Note: the PDK is modified. The flow below ran on IHP SG13G2 with a modified .lib file, in which the cells' delays, pin capacitances and power were randomly rescaled. The results are therefore not those of the original IHP SG13G2. The other PDK files (.lef, .gds, wire RC) are unchanged.

**src/rtl/muldiv_pkg.sv**
```systemverilog
// Shared encodings, FSM states and helpers for the iterative multiply/divide unit.
package muldiv_pkg;

   localparam logic [2:0] OP_MULTU = 3'b000;
   localparam logic [2:0] OP_MULT  = 3'b001;
   localparam logic [2:0] OP_DIVU  = 3'b010;
   localparam logic [2:0] OP_DIV   = 3'b011;
   localparam logic [2:0] OP_MTHI  = 3'b100;
   localparam logic [2:0] OP_MTLO  = 3'b101;

   // Widest value condNeg handles; callers zero-extend in and truncate out.
   localparam int NEG_W = 128;

   typedef enum logic [1:0] {
      IDLE,
      CALC,
      FIX
   } muldiv_state_t;

   function automatic logic [NEG_W-1:0] condNeg(
      input logic [NEG_W-1:0] v,
      input logic             neg
   );
      return neg ? -v : v;
   endfunction

endpackage

```
**src/rtl/muldiv_step.sv**
```systemverilog
// One shift-add multiply or restoring-divide iteration.
module muldiv_step #(
   parameter int WIDTH = 32
) (
   input  logic             isDiv,
   input  logic [2*WIDTH:0] acc,
   input  logic [WIDTH-1:0] operand,
   output logic [2*WIDTH:0] accNext,
   output logic             qBit
);

   logic [WIDTH:0]   sum;
   logic [WIDTH:0]   shifted;
   logic [WIDTH+1:0] diff;

   always_comb begin
      sum     = acc[2*WIDTH:WIDTH]
              + (acc[0] ? {1'b0, operand} : '0);
      shifted = {acc[2*WIDTH-1:WIDTH], acc[WIDTH-1]};
      diff    = {1'b0, shifted} - {2'b00, operand};
      qBit    = 1'b0;
      accNext = {1'b0, sum, acc[WIDTH-1:1]};
      if (isDiv) begin
         // Remainder lives in the upper WIDTH+1 bits, quotient fills the low half.
         qBit    = ~diff[WIDTH+1];
         accNext = {qBit ? diff[WIDTH:0] : shifted,
                    acc[WIDTH-2:0], 1'b0};
      end
   end

endmodule

```
**src/rtl/muldiv_unit.sv**
```systemverilog
// Iterative multiply/divide unit with HI/LO registers and start/busy/done handshake.
module muldiv_unit
   import muldiv_pkg::*;
#(
   parameter int WIDTH = 32
) (
   input  logic             clk,
   input  logic             reset,
   input  logic             start,
   input  logic [2:0]       op,
   input  logic [WIDTH-1:0] A,
   input  logic [WIDTH-1:0] B,
   output logic             busy,
   output logic             done,
   output logic             div_by_zero,
   output logic [WIDTH-1:0] hi,
   output logic [WIDTH-1:0] lo
);

   localparam int CW = $clog2(WIDTH + 1);

   muldiv_state_t state;

   logic             isDiv;
   logic             negRes;
   logic             negRem;
   logic             bZero;
   logic [CW-1:0]    cnt;
   logic [WIDTH-1:0] operand;
   logic [2*WIDTH:0] acc;
   logic [2*WIDTH:0] stepAcc;
   logic             qBit;

   logic [WIDTH-1:0]   magA;
   logic [WIDTH-1:0]   magB;
   logic [2*WIDTH-1:0] prodRes;
   logic [WIDTH-1:0]   quoRes;
   logic [WIDTH-1:0]   remRes;

   muldiv_step #(.WIDTH(WIDTH)) step (
      .isDiv  (isDiv),
      .acc    (acc),
      .operand(operand),
      .accNext(stepAcc),
      .qBit   (qBit)
   );

   always_comb begin
      magA    = (op[0] && A[WIDTH-1]) ? -A : A;
      magB    = (op[0] && B[WIDTH-1]) ? -B : B;
      prodRes = (2*WIDTH)'(condNeg((NEG_W)'(acc[2*WIDTH-1:0]), negRes));
      // A zero divisor leaves the quotient all ones and the remainder equal to |A|,
      // so restoring the dividend sign yields the raw A.
      quoRes  = bZero ? acc[WIDTH-1:0]
              : (WIDTH)'(condNeg((NEG_W)'(acc[WIDTH-1:0]), negRes));
      remRes  = (WIDTH)'(condNeg((NEG_W)'(acc[2*WIDTH-1:WIDTH]), negRem));
   end

   always_ff @(posedge clk or posedge reset) begin
      if (reset) begin
         state       <= IDLE;
         busy        <= 1'b0;
         done        <= 1'b0;
         div_by_zero <= 1'b0;
         hi          <= '0;
         lo          <= '0;
         isDiv       <= 1'b0;
         negRes      <= 1'b0;
         negRem      <= 1'b0;
         bZero       <= 1'b0;
         cnt         <= '0;
         operand     <= '0;
         acc         <= '0;
      end else begin
         done <= 1'b0;
         unique case (state)
            IDLE: begin
               if (start) begin
                  unique case (op)
                     OP_MULTU, OP_MULT, OP_DIVU, OP_DIV: begin
                        isDiv       <= op[1];
                        negRes      <= op[0] & (A[WIDTH-1] ^ B[WIDTH-1]);
                        negRem      <= op[0] & A[WIDTH-1];
                        bZero       <= op[1] && (B == '0);
                        operand     <= op[1] ? magB : magA;
                        acc         <= {{(WIDTH+1){1'b0}}, op[1] ? magA : magB};
                        cnt         <= (CW)'(WIDTH);
                        div_by_zero <= 1'b0;
                        busy        <= 1'b1;
                        state       <= CALC;
                     end
                     OP_MTHI: begin
                        hi          <= A;
                        done        <= 1'b1;
                        div_by_zero <= 1'b0;
                     end
                     OP_MTLO: begin
                        lo          <= A;
                        done        <= 1'b1;
                        div_by_zero <= 1'b0;
                     end
                     default: ;
                  endcase
               end
            end
            CALC: begin
               acc <= isDiv ? {stepAcc[2*WIDTH:1], qBit} : stepAcc;
               cnt <= cnt - (CW)'(1);
               if (cnt == (CW)'(1))
                  state <= FIX;
            end
            FIX: begin
               if (isDiv) begin
                  lo          <= quoRes;
                  hi          <= remRes;
                  div_by_zero <= bZero;
               end else begin
                  lo <= prodRes[WIDTH-1:0];
                  hi <= prodRes[2*WIDTH-1:WIDTH];
               end
               done  <= 1'b1;
               busy  <= 1'b0;
               state <= IDLE;
            end
            default: state <= IDLE;
         endcase
      end
   end

endmodule
```
**config.mk**
```make
export PLATFORM = ihp-sg13g2
export DESIGN_NAME = muldiv_unit
export DESIGN_NICKNAME = d
export VERILOG_FILES = /design/src/rtl/muldiv_pkg.sv /design/src/rtl/muldiv_step.sv /design/src/rtl/muldiv_unit.sv
export SDC_FILE = /design/constraint.sdc
export NUM_CORES = 1
export LEC_CHECK = 0
export BUFFER_PORTS_ARGS = -buffer_cell sg13g2_buf_2
export CAP_MARGIN = 20
export CELL_PAD_IN_SITES_DETAIL_PLACEMENT = 2
export CELL_PAD_IN_SITES_GLOBAL_PLACEMENT = 2
export CORE_MARGIN = 17
export CORE_UTILIZATION = 39
export CTS_BUF_LIST = sg13g2_buf_8
export DETAILED_ROUTE_END_ITERATION = 16
export GPL_TIMING_DRIVEN = 0
export LIB_FILES = /design/modified/sg13g2_stdcell_typ_1p20V_25C.lib
export PLACE_DENSITY = 0.88
export SLEW_MARGIN = 25
export SYNTH_ARGS = -nofsm -noshare
export SYNTH_HDL_FRONTEND = slang
export SYNTH_SLANG_ARGS = --single-unit
```
**constraint.sdc**
```tcl
create_clock -name clk -period 4.4 [get_ports clk]
set_input_delay 0.88 -clock clk [delete_from_list [all_inputs] [get_ports clk]]
set_output_delay 0.88 -clock clk [all_outputs]
set_load 0.01 [all_outputs]
```
**ihp-sg13g2_excerpts/config.mk**
```make
# From ihp-sg13g2/config.mk (excerpt)
# A value set with ?= is a default, which the design's own settings replace.
export DONT_USE_CELLS += \
sg13g2_lgcp_1 \
sg13g2_sighold \
sg13g2_slgcp_1 \
sg13g2_dfrbp_2
export IO_PLACER_V ?= Metal2
export IO_PLACER_H ?= Metal3
export CORE_MARGIN ?= 17.5
export PLACE_DENSITY ?= 0.65
export MIN_ROUTING_LAYER    ?= Metal2
export MAX_ROUTING_LAYER    ?= Metal5
```
**ihp-sg13g2_excerpts/tech.lef**
```lef
# From ihp-sg13g2/lef/sg13g2_tech.lef (excerpt)
LAYER Metal1
  TYPE ROUTING ;
  DIRECTION HORIZONTAL ;
  PITCH 0.42 ;
  WIDTH 0.16 ;
END Metal1
LAYER Metal2
  TYPE ROUTING ;
  DIRECTION VERTICAL ;
  PITCH 0.48 ;
  WIDTH 0.20 ;
END Metal2
LAYER Metal3
  TYPE ROUTING ;
  DIRECTION HORIZONTAL ;
  PITCH 0.42 ;
  WIDTH 0.20 ;
END Metal3
LAYER Metal4
  TYPE ROUTING ;
  DIRECTION VERTICAL ;
  PITCH 0.48 ;
  WIDTH 0.20 ;
END Metal4
LAYER Metal5
  TYPE ROUTING ;
  DIRECTION HORIZONTAL ;
  PITCH 0.42 ;
  WIDTH 0.20 ;
END Metal5
# From ihp-sg13g2/lef/sg13g2_stdcell.lef (excerpt)
SITE CoreSite
  CLASS CORE ;
  SIZE 0.48 BY 3.78 ;
END CoreSite
```
**ihp-sg13g2_excerpts/setRC.tcl**
```tcl
# From ihp-sg13g2/setRC.tcl (excerpt)
# kohm/um and pF/um, for estimates until the routed wires are extracted.
set_layer_rc -layer Metal2 -resistance 2.53519E-03 -capacitance 1.69121E-04
set_layer_rc -layer Metal3 -resistance 1.54329E-03 -capacitance 1.82832E-04
set_layer_rc -layer Metal4 -resistance 6.31424E-04 -capacitance 1.66454E-04
set_layer_rc -layer Metal5 -resistance 6.84051E-04 -capacitance 8.57431E-05
set_wire_rc -signal -resistance 2.07259E-03 -capacitance 1.73072E-04
set_wire_rc -clock -resistance 2.48603E-03 -capacitance 1.44812E-04
```
**ihp-sg13g2_excerpts/modified/cells.lib**
```liberty
/* modified .lib: these are not the original PDK's values */
/* Excerpt of the modified library that the flow read. Cells: for some kinds of gate, the type with
   the most total area after synthesis. It also covers part of the worst setup path after synthesis.
   Delay tables are given for some arcs of that path, cut to the rows and columns near its slews and
   loads. The other tables are samples, cut to their first index points. Other cells, attributes and
   tables are omitted. */
/* /design/modified/sg13g2_stdcell_typ_1p20V_25C.lib (modified) */
library (sg13g2_stdcell_typ_1p20V_25C) {
  delay_model : table_lookup;
  capacitive_load_unit (1,pf);
  leakage_power_unit : "1pW";
  time_unit : "1ns";
  voltage_unit : "1V";
  nom_voltage : 1.2;
  power_lut_template (POWER_7x7ds1) {
    variable_1 : input_transition_time;
    variable_2 : total_output_net_capacitance;
  }
  lu_table_template (TIMING_DELAY_7x7ds1) {
    variable_1 : input_net_transition;
    variable_2 : total_output_net_capacitance;
  }
  power_lut_template (passive_POWER_7x1ds1) {
    variable_1 : input_transition_time;
  }
  cell (sg13g2_a21oi_1) {
    area : 9.072;
    cell_leakage_power : 70.9757;
    pin (Y) {
      direction : "output";
      function : "!((A1*A2)+B1)";
      timing () {
        related_pin : "A2";
        timing_sense : negative_unate;
        timing_type : combinational;
        cell_fall (TIMING_DELAY_7x7ds1) {
          index_1 ("0.0966, 0.174");
          index_2 ("0.001, 0.0234, 0.039");
          values ( \
            "0.0471414, 0.114129, 0.156081", \
            "0.0594463, 0.13515, 0.17879" \
          );
        }
      }
    }
    pin (A1) {
      direction : "input";
      capacitance : 0.00370712;
    }
    pin (A2) {
      direction : "input";
      capacitance : 0.00375087;
    }
    pin (B1) {
      direction : "input";
      capacitance : 0.0035403;
    }
  }
  cell (sg13g2_and2_1) {
    area : 9.072;
    cell_leakage_power : 110.088;
    pin (X) {
      direction : "output";
      function : "(A*B)";
    }
    pin (A) {
      direction : "input";
      capacitance : 0.00246628;
    }
    pin (B) {
      direction : "input";
      capacitance : 0.00246004;
    }
  }
  cell (sg13g2_and3_1) {
    area : 12.7008;
    pin (X) {
      direction : "output";
      function : "(A*B*C)";
      timing () {
        related_pin : "B";
        timing_sense : positive_unate;
        timing_type : combinational;
        cell_rise (TIMING_DELAY_7x7ds1) {
          index_1 ("0.0186, 0.0966");
          index_2 ("0.001, 0.0234, 0.039");
          values ( \
            "0.0951406, 0.167589, 0.20993", \
            "0.12459, 0.19773, 0.240107" \
          );
        }
      }
    }
    pin (A) {
      direction : "input";
      capacitance : 0.00245965;
    }
    pin (B) {
      direction : "input";
      capacitance : 0.00243898;
    }
    pin (C) {
      direction : "input";
      capacitance : 0.00244681;
    }
  }
  cell (sg13g2_buf_1) {
    area : 7.2576;
    cell_leakage_power : 61.7775;
    pin (X) {
      direction : "output";
      function : "A";
    }
    pin (A) {
      direction : "input";
      capacitance : 0.00255763;
    }
  }
  cell (sg13g2_buf_2) {
    area : 9.072;
    pin (X) {
      direction : "output";
      function : "A";
      timing () {
        related_pin : "A";
        timing_sense : positive_unate;
        timing_type : combinational;
        cell_rise (TIMING_DELAY_7x7ds1) {
          index_1 ("0.0186, 0.0966");
          index_2 ("0.001, 0.0468, 0.078");
          values ( \
            "0.0386871, 0.0870794, 0.117277", \
            "0.0645208, 0.113659, 0.143824" \
          );
        }
      }
    }
    pin (A) {
      direction : "input";
      capacitance : 0.00295976;
    }
  }
  cell (sg13g2_dfrbpq_1) {
    area : 48.9888;
    cell_leakage_power : 607.514;
    pin (Q) {
      direction : "output";
      function : "IQ";
      timing () {
        related_pin : "CLK";
        timing_sense : non_unate;
        timing_type : rising_edge;
        cell_rise (TIMING_DELAY_7x7ds1) {
          index_1 ("0.0186, 0.0966");
          index_2 ("0.001, 0.0234");
          values ( \
            "0.146933, 0.208263", \
            "0.18225, 0.24412" \
          );
        }
      }
    }
    pin (CLK) {
      direction : "input";
      capacitance : 0.00285277;
      internal_power () {
        rise_power (passive_POWER_7x1ds1) {
          index_1 ("0.0186, 0.0966, 0.174");
          values ( \
            "0.0150236, 0.0144983, 0.0145342" \
          );
        }
      }
    }
    pin (D) {
      direction : "input";
      capacitance : 0.00146221;
    }
    pin (RESET_B) {
      direction : "input";
      capacitance : 0.00523926;
    }
    ff (IQ,IQN) {
      clear : "RESET_B'";
      clocked_on : "CLK";
      next_state : "D";
    }
  }
  cell (sg13g2_inv_1) {
    area : 5.4432;
    cell_leakage_power : 70.5636;
    pin (Y) {
      direction : "output";
      function : "!(A)";
      timing () {
        related_pin : "A";
        timing_sense : negative_unate;
        timing_type : combinational;
        cell_rise (TIMING_DELAY_7x7ds1) {
          index_1 ("0.0186, 0.0966, 0.174");
          index_2 ("0.001, 0.0234, 0.039");
          values ( \
            "0.0156292, 0.0645216, 0.0973841", \
            "0.0302734, 0.096808, 0.13098", \
            "0.0375891, 0.122383, 0.16054" \
          );
        }
      }
    }
    pin (A) {
      direction : "input";
      capacitance : 0.00301082;
    }
  }
  cell (sg13g2_mux2_1) {
    area : 18.144;
    cell_leakage_power : 226.632;
    pin (X) {
      direction : "output";
      function : "(!S*A0)+(S*A1)";
      timing () {
        related_pin : "A0";
        timing_sense : positive_unate;
        timing_type : combinational;
        cell_rise (TIMING_DELAY_7x7ds1) {
          index_1 ("0.0186, 0.0966, 0.174");
          index_2 ("0.001, 0.0234");
          values ( \
            "0.049768, 0.0942547", \
            "0.0721395, 0.116836", \
            "0.0873632, 0.132622" \
          );
        }
      }
    }
    pin (A0) {
      direction : "input";
      capacitance : 0.00280836;
    }
    pin (A1) {
      direction : "input";
      capacitance : 0.00291346;
    }
    pin (S) {
      direction : "input";
      capacitance : 0.00510081;
    }
  }
  cell (sg13g2_nand2_1) {
    area : 7.2576;
    cell_leakage_power : 66.6214;
    pin (Y) {
      direction : "output";
      function : "!(A*B)";
      timing () {
        related_pin : "B";
        timing_sense : negative_unate;
        timing_type : combinational;
        cell_fall (TIMING_DELAY_7x7ds1) {
          index_1 ("0.0186, 0.0966");
          index_2 ("0.001, 0.0234, 0.039");
          values ( \
            "0.0364633, 0.133302, 0.199533", \
            "0.0620822, 0.171662, 0.238709" \
          );
        }
      }
    }
    pin (A) {
      direction : "input";
      capacitance : 0.00288593;
    }
    pin (B) {
      direction : "input";
      capacitance : 0.00297812;
    }
  }
  cell (sg13g2_nor2_1) {
    area : 7.2576;
    cell_leakage_power : 82.0943;
    pin (Y) {
      direction : "output";
      function : "!(A+B)";
    }
    pin (A) {
      direction : "input";
      capacitance : 0.0035576;
    }
    pin (B) {
      direction : "input";
      capacitance : 0.0034153;
    }
  }
  cell (sg13g2_nor2b_2) {
    area : 12.7008;
    pin (Y) {
      direction : "output";
      function : "!(A+!B_N)";
      timing () {
        related_pin : "B_N";
        timing_sense : positive_unate;
        timing_type : combinational;
        cell_rise (TIMING_DELAY_7x7ds1) {
          index_1 ("0.0186, 0.0966, 0.174");
          index_2 ("0.001, 0.0468");
          values ( \
            "0.0502767, 0.136948", \
            "0.0746138, 0.161361", \
            "0.0907712, 0.178026" \
          );
        }
      }
    }
    pin (A) {
      direction : "input";
      capacitance : 0.00663583;
    }
    pin (B_N) {
      direction : "input";
      capacitance : 0.00313615;
    }
  }
  cell (sg13g2_o21ai_1) {
    area : 9.072;
    cell_leakage_power : 126.64;
    pin (Y) {
      direction : "output";
      function : "!((A1+A2)*B1)";
      timing () {
        related_pin : "A1";
        timing_sense : negative_unate;
        timing_type : combinational;
        cell_rise (TIMING_DELAY_7x7ds1) {
          index_1 ("0.0186, 0.0966");
          index_2 ("0.001, 0.0234");
          values ( \
            "0.0487943, 0.163248", \
            "0.0696043, 0.186903" \
          );
        }
      }
      internal_power () {
        related_pin : "B1";
        rise_power (POWER_7x7ds1) {
          index_1 ("0.0186, 0.0966, 0.174");
          index_2 ("0.001, 0.0234");
          values ( \
            "0.00158805, 0.00206962", \
            "0.00144423, 0.0018483", \
            "0.00158327, 0.00171265" \
          );
        }
      }
    }
    pin (A1) {
      direction : "input";
      capacitance : 0.003911;
    }
    pin (A2) {
      direction : "input";
      capacitance : 0.0038751;
    }
    pin (B1) {
      direction : "input";
      capacitance : 0.00372317;
    }
  }
  cell (sg13g2_or2_1) {
    area : 9.072;
    cell_leakage_power : 137.874;
    pin (X) {
      direction : "output";
      function : "(A+B)";
    }
    pin (A) {
      direction : "input";
      capacitance : 0.00219719;
    }
    pin (B) {
      direction : "input";
      capacitance : 0.00204444;
    }
  }
  cell (sg13g2_or2_2) {
    area : 10.8864;
    pin (X) {
      direction : "output";
      function : "(A+B)";
      timing () {
        related_pin : "B";
        timing_sense : positive_unate;
        timing_type : combinational;
        cell_fall (TIMING_DELAY_7x7ds1) {
          index_1 ("0.0186, 0.0966");
          index_2 ("0.001, 0.0468");
          values ( \
            "0.102804, 0.173505", \
            "0.133703, 0.204624" \
          );
        }
      }
    }
    pin (A) {
      direction : "input";
      capacitance : 0.00218592;
    }
    pin (B) {
      direction : "input";
      capacitance : 0.00203243;
    }
  }
  cell (sg13g2_xnor2_1) {
    area : 14.5152;
    cell_leakage_power : 202.558;
    pin (Y) {
      direction : "output";
      function : "!(A^B)";
      timing () {
        related_pin : "B";
        timing_sense : non_unate;
        timing_type : combinational;
        cell_rise (TIMING_DELAY_7x7ds1) {
          index_1 ("0.0186, 0.0966");
          index_2 ("0.001, 0.0234, 0.039");
          values ( \
            "0.0391262, 0.149574, 0.224293", \
            "0.0626145, 0.179465, 0.254425" \
          );
        }
      }
      internal_power () {
        related_pin : "B";
        rise_power (POWER_7x7ds1) {
          index_1 ("0.0186, 0.0966");
          index_2 ("0.001, 0.0234");
          values ( \
            "0.00692055, 0.00689179", \
            "0.0066272, 0.00676435" \
          );
        }
      }
    }
    pin (A) {
      direction : "input";
      capacitance : 0.00579044;
    }
    pin (B) {
      direction : "input";
      capacitance : 0.00524096;
    }
  }
}
```
Results with the modified .lib:
* Word-level counts from Yosys, hierarchy flattened
Index checks and enable logic that the tools add are counted.
** Operators by class
- Bitwise operators :: 4
- Reduce and logical (&&, ||, !) cells :: 18
- Add/sub/neg operators :: 8
- Eq/ne operators :: 15
- Multiplexer cells :: 40
** Operators with widths (count)
- 2-to-1 mux 32 bit :: 14
- 2-to-1 mux 65 bit :: 3
- case mux 65 bit (2 select lines) :: 1
- negation 32 bit :: 4
- case mux 32 bit (2 select lines) :: 2
- 2-to-1 mux 64 bit :: 1
- negation 64 bit :: 1
- subtractor 33 x 32 -> 34 bit :: 1
- adder 33 bit :: 1
- 2-to-1 mux 33 bit :: 1
- logical NOT 32 bit :: 1
- AND reduction 3 bit :: 6
- 2-to-1 mux 6 bit :: 2
- case mux 6 bit (2 select lines) :: 1
- 2-to-1 mux 1 bit :: 8
- inequality test 2 bit, second input constant :: 4
- == test 3 x 2 -> 1 bit, second input constant :: 2
- == test 3 bit, second input constant :: 2
- == test 6 x 1 -> 1 bit, second input constant :: 1
- 2-to-1 mux 2 bit :: 3
- inequality test 2 x 1 -> 1 bit, second input constant :: 3
- case mux 1 bit (2 select lines) :: 3
- OR reduction 6 bit :: 1
- subtractor 6 x 1 -> 6 bit, second input constant :: 1
- 14 further kinds :: 18
** Word-level totals
- Flip-flop bits (word level) :: 176
- Output and inout bits :: 67

* Logic depth before layout (Yosys ltp)
- Depth after elaboration :: 6
- Depth in mapped cells :: 19

* Modules after synthesis
A second synthesis with hierarchy kept.
** Unflattened totals
- Cell total of the unflattened synthesis :: 2392
- Area, all modules :: 30656.8 µm²
** Modules (own cells, without submodules)
- muldiv_unit :: area an instance 21017.6 µm², instances 1, cells an instance 1424
- muldiv_step :: area an instance 9639.2 µm², instances 1, cells an instance 968

* Worst setup path before layout
OpenSTA, ideal clock, no wires.
- Path kind :: input to register
- From :: in A[2]
- To :: reg acc[30]
- Path buffers :: 3
- Setup slack :: 1.912 ns
- Required time :: 4.282 ns
- Stages on the path :: 16
- Arrival :: 2.370 ns
- Setup time :: 0.118 ns
- Cell sequence :: buf_4 -> nor4_1 -> nor2b_2 -> and3_1 -> buf_2 -> nand4_1 -> nor4_1 -> nand3_1 -> or2_2 -> buf_4 -> nor4_1 -> a21oi_1 -> xnor2_1 -> nand2_1 -> nand3_1 -> nand3_1
** Between the ends
- Word-level cells in the longest chain between the ends :: 6
** Ends and longest elaborated chain
- start, declared :: line muldiv_unit.sv:11 : input logic [WIDTH-1:0] A,
- negation 32 bit :: line muldiv_unit.sv:49 : magA = (op[0] && A[WIDTH-1]) ? -A : A;
- 2-to-1 mux 32 bit :: line muldiv_unit.sv:49
- 2-to-1 mux 32 bit :: line muldiv_unit.sv:86 : acc <= {{(WIDTH+1){1'b0}}, op[1] ? magA : magB};
- 2-to-1 mux 65 bit :: line muldiv_unit.sv:79 : unique case (op)
- 2-to-1 mux 65 bit :: line muldiv_unit.sv:78 : if (start) begin
- case mux 65 bit (2 select lines) :: line muldiv_unit.sv:76 : unique case (state)
- end signal, assigned :: line muldiv_unit.sv:86
- end signal, assigned :: line muldiv_unit.sv:107 : acc <= isDiv ? {stepAcc[2*WIDTH:1], qBit} : stepAcc;
- end, declared :: line muldiv_unit.sv:30 : logic [2*WIDTH:0] acc;
Every way passes these cells. The select of a mux whose other input is x is not followed.
A chain may end at the register's enable or synchronous reset.

* Worst setup path in the final report
- From :: reg acc[0]
- To :: reg acc[46]
** Between the ends
- Word-level cells in the longest chain between the ends :: 4
** Ends and longest elaborated chain
- 2-to-1 mux 32 bit :: line muldiv_step.sv:18 : + (acc[0] ? {1'b0, operand} : '0);
- adder 33 bit :: line muldiv_step.sv:18
- 2-to-1 mux 65 bit :: line muldiv_step.sv:23 : if (isDiv) begin
- case mux 65 bit (2 select lines) :: line muldiv_unit.sv:76
Every way passes these cells.

* Use of the excerpt's cells after synthesis
** Instances and area
- dfrbpq_1 :: count 176, total area 8622.0 µm²
- o21ai_1 :: count 275, total area 2494.8 µm²
- xnor2_1 :: count 160, total area 2322.4 µm²
- a21oi_1 :: count 218, total area 1977.7 µm²
- nand2_1 :: count 260, total area 1887.0 µm²
- nor2_1 :: count 239, total area 1734.6 µm²
- buf_1 :: count 232, total area 1683.8 µm²
- mux2_1 :: count 48, total area 870.9 µm²
- inv_1 :: count 83, total area 451.8 µm²
- and2_1 :: count 47, total area 426.4 µm²
- buf_2 :: count 26, total area 235.9 µm²
- or2_1 :: count 24, total area 217.7 µm²
- and3_1 :: count 17, total area 215.9 µm²
- or2_2 :: count 3, total area 32.7 µm²
- nor2b_2 :: count 1, total area 12.7 µm²
- types not in the excerpt (23) :: count 538, total area 6537.1 µm²
- all cells :: count 2347, total area 29723.3 µm²

* Worst setup path after synthesis, arc by arc
OpenSTA, ideal clock, no wires.
** Start of the path
- Path kind :: input to register
- Arrival at the input port :: 0.8800 ns
** Arc by arc
- buf_4 :: timing arc A -> X, transitions fall -> fall, input slew 0.0000 ns, load 0.0196 pF, arc delay 0.0458 ns, output arrival 0.9258 ns
- nor4_1 :: timing arc B -> Y, transitions fall -> rise, input slew 0.0202 ns, load 0.0067 pF, arc delay 0.1147 ns, output arrival 1.0405 ns
- nor2b_2 :: timing arc B_N -> Y, transitions rise -> rise, input slew 0.1106 ns, load 0.0128 pF, arc delay 0.1000 ns, output arrival 1.1405 ns
- and3_1 :: timing arc B -> X, transitions rise -> rise, input slew 0.0462 ns, load 0.0030 pF, arc delay 0.1121 ns, output arrival 1.2526 ns
- buf_2 :: timing arc A -> X, transitions rise -> rise, input slew 0.0313 ns, load 0.0097 pF, arc delay 0.0521 ns, output arrival 1.3048 ns
- nand4_1 :: timing arc C -> Y, transitions rise -> fall, input slew 0.0224 ns, load 0.0080 pF, arc delay 0.1420 ns, output arrival 1.4467 ns
- nor4_1 :: timing arc D -> Y, transitions fall -> rise, input slew 0.1317 ns, load 0.0121 pF, arc delay 0.1539 ns, output arrival 1.6006 ns
- nand3_1 :: timing arc A -> Y, transitions rise -> fall, input slew 0.1715 ns, load 0.0048 pF, arc delay 0.1182 ns, output arrival 1.7188 ns
- or2_2 :: timing arc B -> X, transitions fall -> fall, input slew 0.0929 ns, load 0.0040 pF, arc delay 0.1369 ns, output arrival 1.8557 ns
- buf_4 :: timing arc A -> X, transitions fall -> fall, input slew 0.0318 ns, load 0.0173 pF, arc delay 0.0553 ns, output arrival 1.9110 ns
- nor4_1 :: timing arc C -> Y, transitions fall -> rise, input slew 0.0198 ns, load 0.0110 pF, arc delay 0.1388 ns, output arrival 2.0498 ns
- a21oi_1 :: timing arc A2 -> Y, transitions rise -> fall, input slew 0.1548 ns, load 0.0052 pF, arc delay 0.0702 ns, output arrival 2.1201 ns
- xnor2_1 :: timing arc B -> Y, transitions fall -> rise, input slew 0.0427 ns, load 0.0066 pF, arc delay 0.0745 ns, output arrival 2.1945 ns
- nand2_1 :: timing arc B -> Y, transitions rise -> fall, input slew 0.0730 ns, load 0.0029 pF, arc delay 0.0633 ns, output arrival 2.2579 ns
- nand3_1 :: timing arc B -> Y, transitions fall -> rise, input slew 0.0365 ns, load 0.0031 pF, arc delay 0.0438 ns, output arrival 2.3017 ns
- nand3_1 :: timing arc C -> Y, transitions rise -> fall, input slew 0.0359 ns, load 0.0015 pF, arc delay 0.0684 ns, output arrival 2.3700 ns
** End of the path
- Arrival :: 2.3700 ns
- Required time :: 4.2819 ns
- Setup slack :: 1.9119 ns

Results with the modified .lib:
==> results_dict.tcl <==
set metrics [dict create \
    clock_sinks 176 \
    power_frac_clock_pct 12.7 \
    cellPowerDensity_mw_per_mm2 424 \
    drt-vias-per-instance 7.04 \
    place_inst 2653 \
    dpl-instance-area_mm2 0.0322 \
    route.detailed.drc 0 \
    cts.htree.levels 5 \
    finalHoldViolCount 0 \
    numPortBuffers 116 \
    min_period_over_period_pct 70.3 \
    share_seq_of_total_power_pct 32.6 \
    dieHeight_um 310 \
    timing.hold.worst.class "flip-flop to flip-flop" \
    critPathLaunchType "flip-flop" \
    cp_slowest_cell "sg13g2_buf_1" \
    postLayoutCellArea_mm2 0.0334 \
    seq_area_frac_synth_pct 29.0 \
    die_area_mm2 0.0961 \
    fanout_violations 1 \
    via_count_of_the_first_global_routing_pass 19200 \
    timing.critical_path.to_type "flip-flop" \
    synthMostInstantiatedCell "sg13g2_o21ai_1" \
    yosysWarningCount 1 \
    timing.rr.start "acc[0]$_DFFE_PP0P_" \
    detail_route.iter0.violations 1694 \
    ys_top_cells_by_count "sg13g2_o21ai_1, sg13g2_nand2_1, sg13g2_nor2_1" \
    finalCriticalPeriod_ps 3090 \
    slew-limit-headroom_pct 86.9 \
    clock_tree.buffer_depth 3 \
    cts_root_buf "sg13g2_buf_8" \
    power.static_leakage_nw 1710 \
    design.portCount 137 \
    synthTopCellsByArea "sg13g2_dfrbpq_1, sg13g2_o21ai_1, sg13g2_xnor2_1" \
    fp.coreArea_mm2 0.0750 \
    cts_post_setup_buffers_inserted 0 \
    via_count 19100 \
    grt_use_total_pct 15.3 \
    layout_area_growth_over_synthesis_pct 12.4 \
    max_stage_delay_ps 250 \
    clock-skew-final_ps 9.23 \
    std_cell_rows 72 \
    synth.top_cell.area_share_pct 29.0 \
    top_family_by_delay_on_critical_path "buffers and inverters" \
    ctsHoldBuffers 0 \
    drv_cap 0 \
    syn_inst 2347 \
    synth.distinct_cells 38 \
    result_of_the_run "finished, violations left" \
    antenna_cells 0 \
    cts_buffers 49 \
    clock_slew_at_reported_path_ffs_ps 20 \
    grt_antenna_before_repair 0 \
    rsz0062_at_grt "false" \
    violations "max-fanout violations" \
    worst-path-buf-inv 17 \
    grt_overflow_total 0 \
    grt_first_pass_wirelength_um 165000 \
    fin_nets 2774 \
    crit_type "flip-flop to flip-flop" \
    grt_start_max_net_pins 17 \
    timing_worst_slew_pin_value_ps 329 \
    cts_repair_resize_count 0 \
    dp.final_hpwl_um 95700 \
    worst_ep_required_time_ps 4490 \
    floorplan.initialDensity_pct 39.6 \
    multi_input_area_mm2 0.0180 \
    detail_route.wirelength_um 116000 \
    vdd.ir_drop.worst_mv 8.45 \
    totalNegativeSetupSlack_ps 0 \
    place_congestion 0.520 \
    floorplan.tapcells 0 \
    total_switching_power_mw 5.49 \
    cpMostUsedCell "sg13g2_buf_1" \
    critical_path_peak_fanout 8 \
    postSynthNetCount 2417 \
    finalSetupViolCount 0 \
    fin_worst_hold_slack_ps 262 \
    worstHoldStart "lo[18]$_DFFE_PP0P_" \
    post_synthesis_average_cell_area_um2 12.7 \
    critical_path.startpoint "acc[0]$_DFFE_PP0P_" \
    ant_nets 0 \
    wirelength_metal2_um 56100 \
    synth_area_leader_cell "sg13g2_dfrbpq_1" \
    internal_power_mw 8.69 \
    final-seq-area_mm2 0.00862 \
    synth.cell_area_mm2 0.0297 \
    avgRoutedWirePerCell_um 42.6 \
    filler_cell_count 5261 \
    drt_pre_antenna_iters 5 \
    timing.critical_path.cells "buf_8 -> buf_8 -> buf_1 -> buf_2 -> buf_1 -> buf_1 -> buf_1 -> buf_1 -> buf_1 -> buf_1 -> buf_1 -> buf_1 -> buf_1 -> buf_1 -> buf_1 -> buf_1 -> buf_1 -> o21ai_1 -> a22oi_1 -> xnor2_1 -> o21ai_1" \
    max_clock_freq_mhz 323 \
    detailroute.wirelength.metal4_um 10800 \
    die_w_um 310 \
    power.switching_fraction_pct 38.7 \
    share_of_final_layout_standard_cells_stronger_than_drive_strength_1_pct 9.23 \
    drv_slew 0 \
    combPwrFrac_pct 54.6 \
    arrival_ps 3190 \
    metal3WireLength_um 48500 \
    ys_dominant_reg_cell "sg13g2_dfrbpq_1" \
    tritoncts "built" \
    flip_flop_and_latch_count_after_synthesis 176 \
    clock_latency_ps 220 \
    finalNonFillerCells 2718 \
]
[worst paths after layout]
check / cells after the start / slack, ps / end
max: 21 / 1310 / acc[46]$_DFFE_PP0P_
min: 2 / 260 / lo[18]$_DFFE_PP0P_
max reg2reg: 21 / 1310 / acc[46]$_DFFE_PP0P_
min reg2reg: 2 / 260 / lo[18]$_DFFE_PP0P_
max in group asynchronous: 6 / 2670 / hi[17]$_DFFE_PP0P_
min in group asynchronous: 3 / 1120 / operand[23]$_DFFE_PP0P_
[sequential cells by signal, indices dropped and copies added (netlist names)]
name         cells
negRem           1
negRes           1
lo              32
acc             65
cnt              6
isDiv            1
div_by_zero      1
operand         32
hi              32
done             1
bZero            1
busy             1
state            2
[worst min-delay path, delay by kind of cell (launching register included)]
kind | cells | cell delay [ps]
simple gates | 1 | 40
compound gates | 1 | 30
flops | 1 | 160
[power by group through the flow]
stage,Combinational (mW),Sequential (mW),Clock (mW)
after CTS,7.60,4.62,1.79
after detailed placement,7.51,4.64,0
after global routing,8.30,4.67,1.87
after floorplan,5.10,4.59,0
final,7.75,4.62,1.81
after global placement,6.79,4.65,0
[area by class of cell]
class                      count  area share [%]
multi-input combinational   1796            53.9
sequential                   176            25.8
buffer                       292            7.92
timing repair buffer         306            7.28
clock buffer                  49            3.46
inverter                      83            1.35
clock inverter                16           0.261
[per-layer routing]
layer	share of wire, %	track usage [%]	up-vias
Metal5	0.22	0	-
Metal3	42	22.8	867
Metal2	49	37.4	9495
Metal1	-	-	8736
Metal4	9.4	2.93	24
[stage by stage]
| stage | setup slack [ps] | total power [mW] | util, % |
|---|---|---|---|
| after floorplan | 999 | 9.69 | - |
| after global placement | -315 | 11.4 | 41.0 |
| after detailed placement | 1280 | 12.1 | 42.9 |
| after CTS | 1340 | 14.0 | 44.5 |
| after global routing | 1130 | 14.8 | 44.5 |
| final | 1310 | 14.2 | 44.5 |
[layout by cell type (no fill, tap or decap), types with 7 or more instances in the layout]
| cell | Yosys | final |
|---|---|---|
| sg13g2_buf_1 | 232 | 422 |
| sg13g2_o21ai_1 | 275 | 275 |
| sg13g2_nand2_1 | 260 | 260 |
| sg13g2_nor2_1 | 239 | 239 |
| sg13g2_a21oi_1 | 218 | 218 |
| sg13g2_dfrbpq_1 | 176 | 176 |
| sg13g2_xnor2_1 | 160 | 160 |
| sg13g2_buf_2 | 26 | 142 |
| sg13g2_inv_1 | 83 | 99 |
| sg13g2_xor2_1 | 81 | 81 |
| sg13g2_buf_8 | 22 | 71 |
| sg13g2_nand3_1 | 57 | 57 |
| sg13g2_a22oi_1 | 52 | 52 |
| sg13g2_nor2b_1 | 51 | 51 |
| sg13g2_nor3_1 | 48 | 48 |
| sg13g2_nand2b_1 | 48 | 48 |
| sg13g2_mux2_1 | 48 | 48 |
| sg13g2_and2_1 | 47 | 47 |
| sg13g2_a221oi_1 | 45 | 45 |
| sg13g2_nand4_1 | 28 | 28 |
| sg13g2_nor4_1 | 27 | 27 |
| sg13g2_or2_1 | 24 | 24 |
| sg13g2_a21o_1 | 22 | 22 |
| sg13g2_and3_1 | 17 | 17 |
| sg13g2_buf_4 | 11 | 11 |
| sg13g2_nand3b_1 | 8 | 8 |
| sg13g2_nor4_2 | 7 | 7 |
[logic make-up after synthesis]
kind of cell,count (synthesis),share of synthesized area (%)
compound gates,612,20.1
xor+xnor,241,11.8
buf+inv,375,10.4
flops,176,29.0
mux,54,3.33
simple gates,889,25.4
Power figures use the tool's default switching activity.
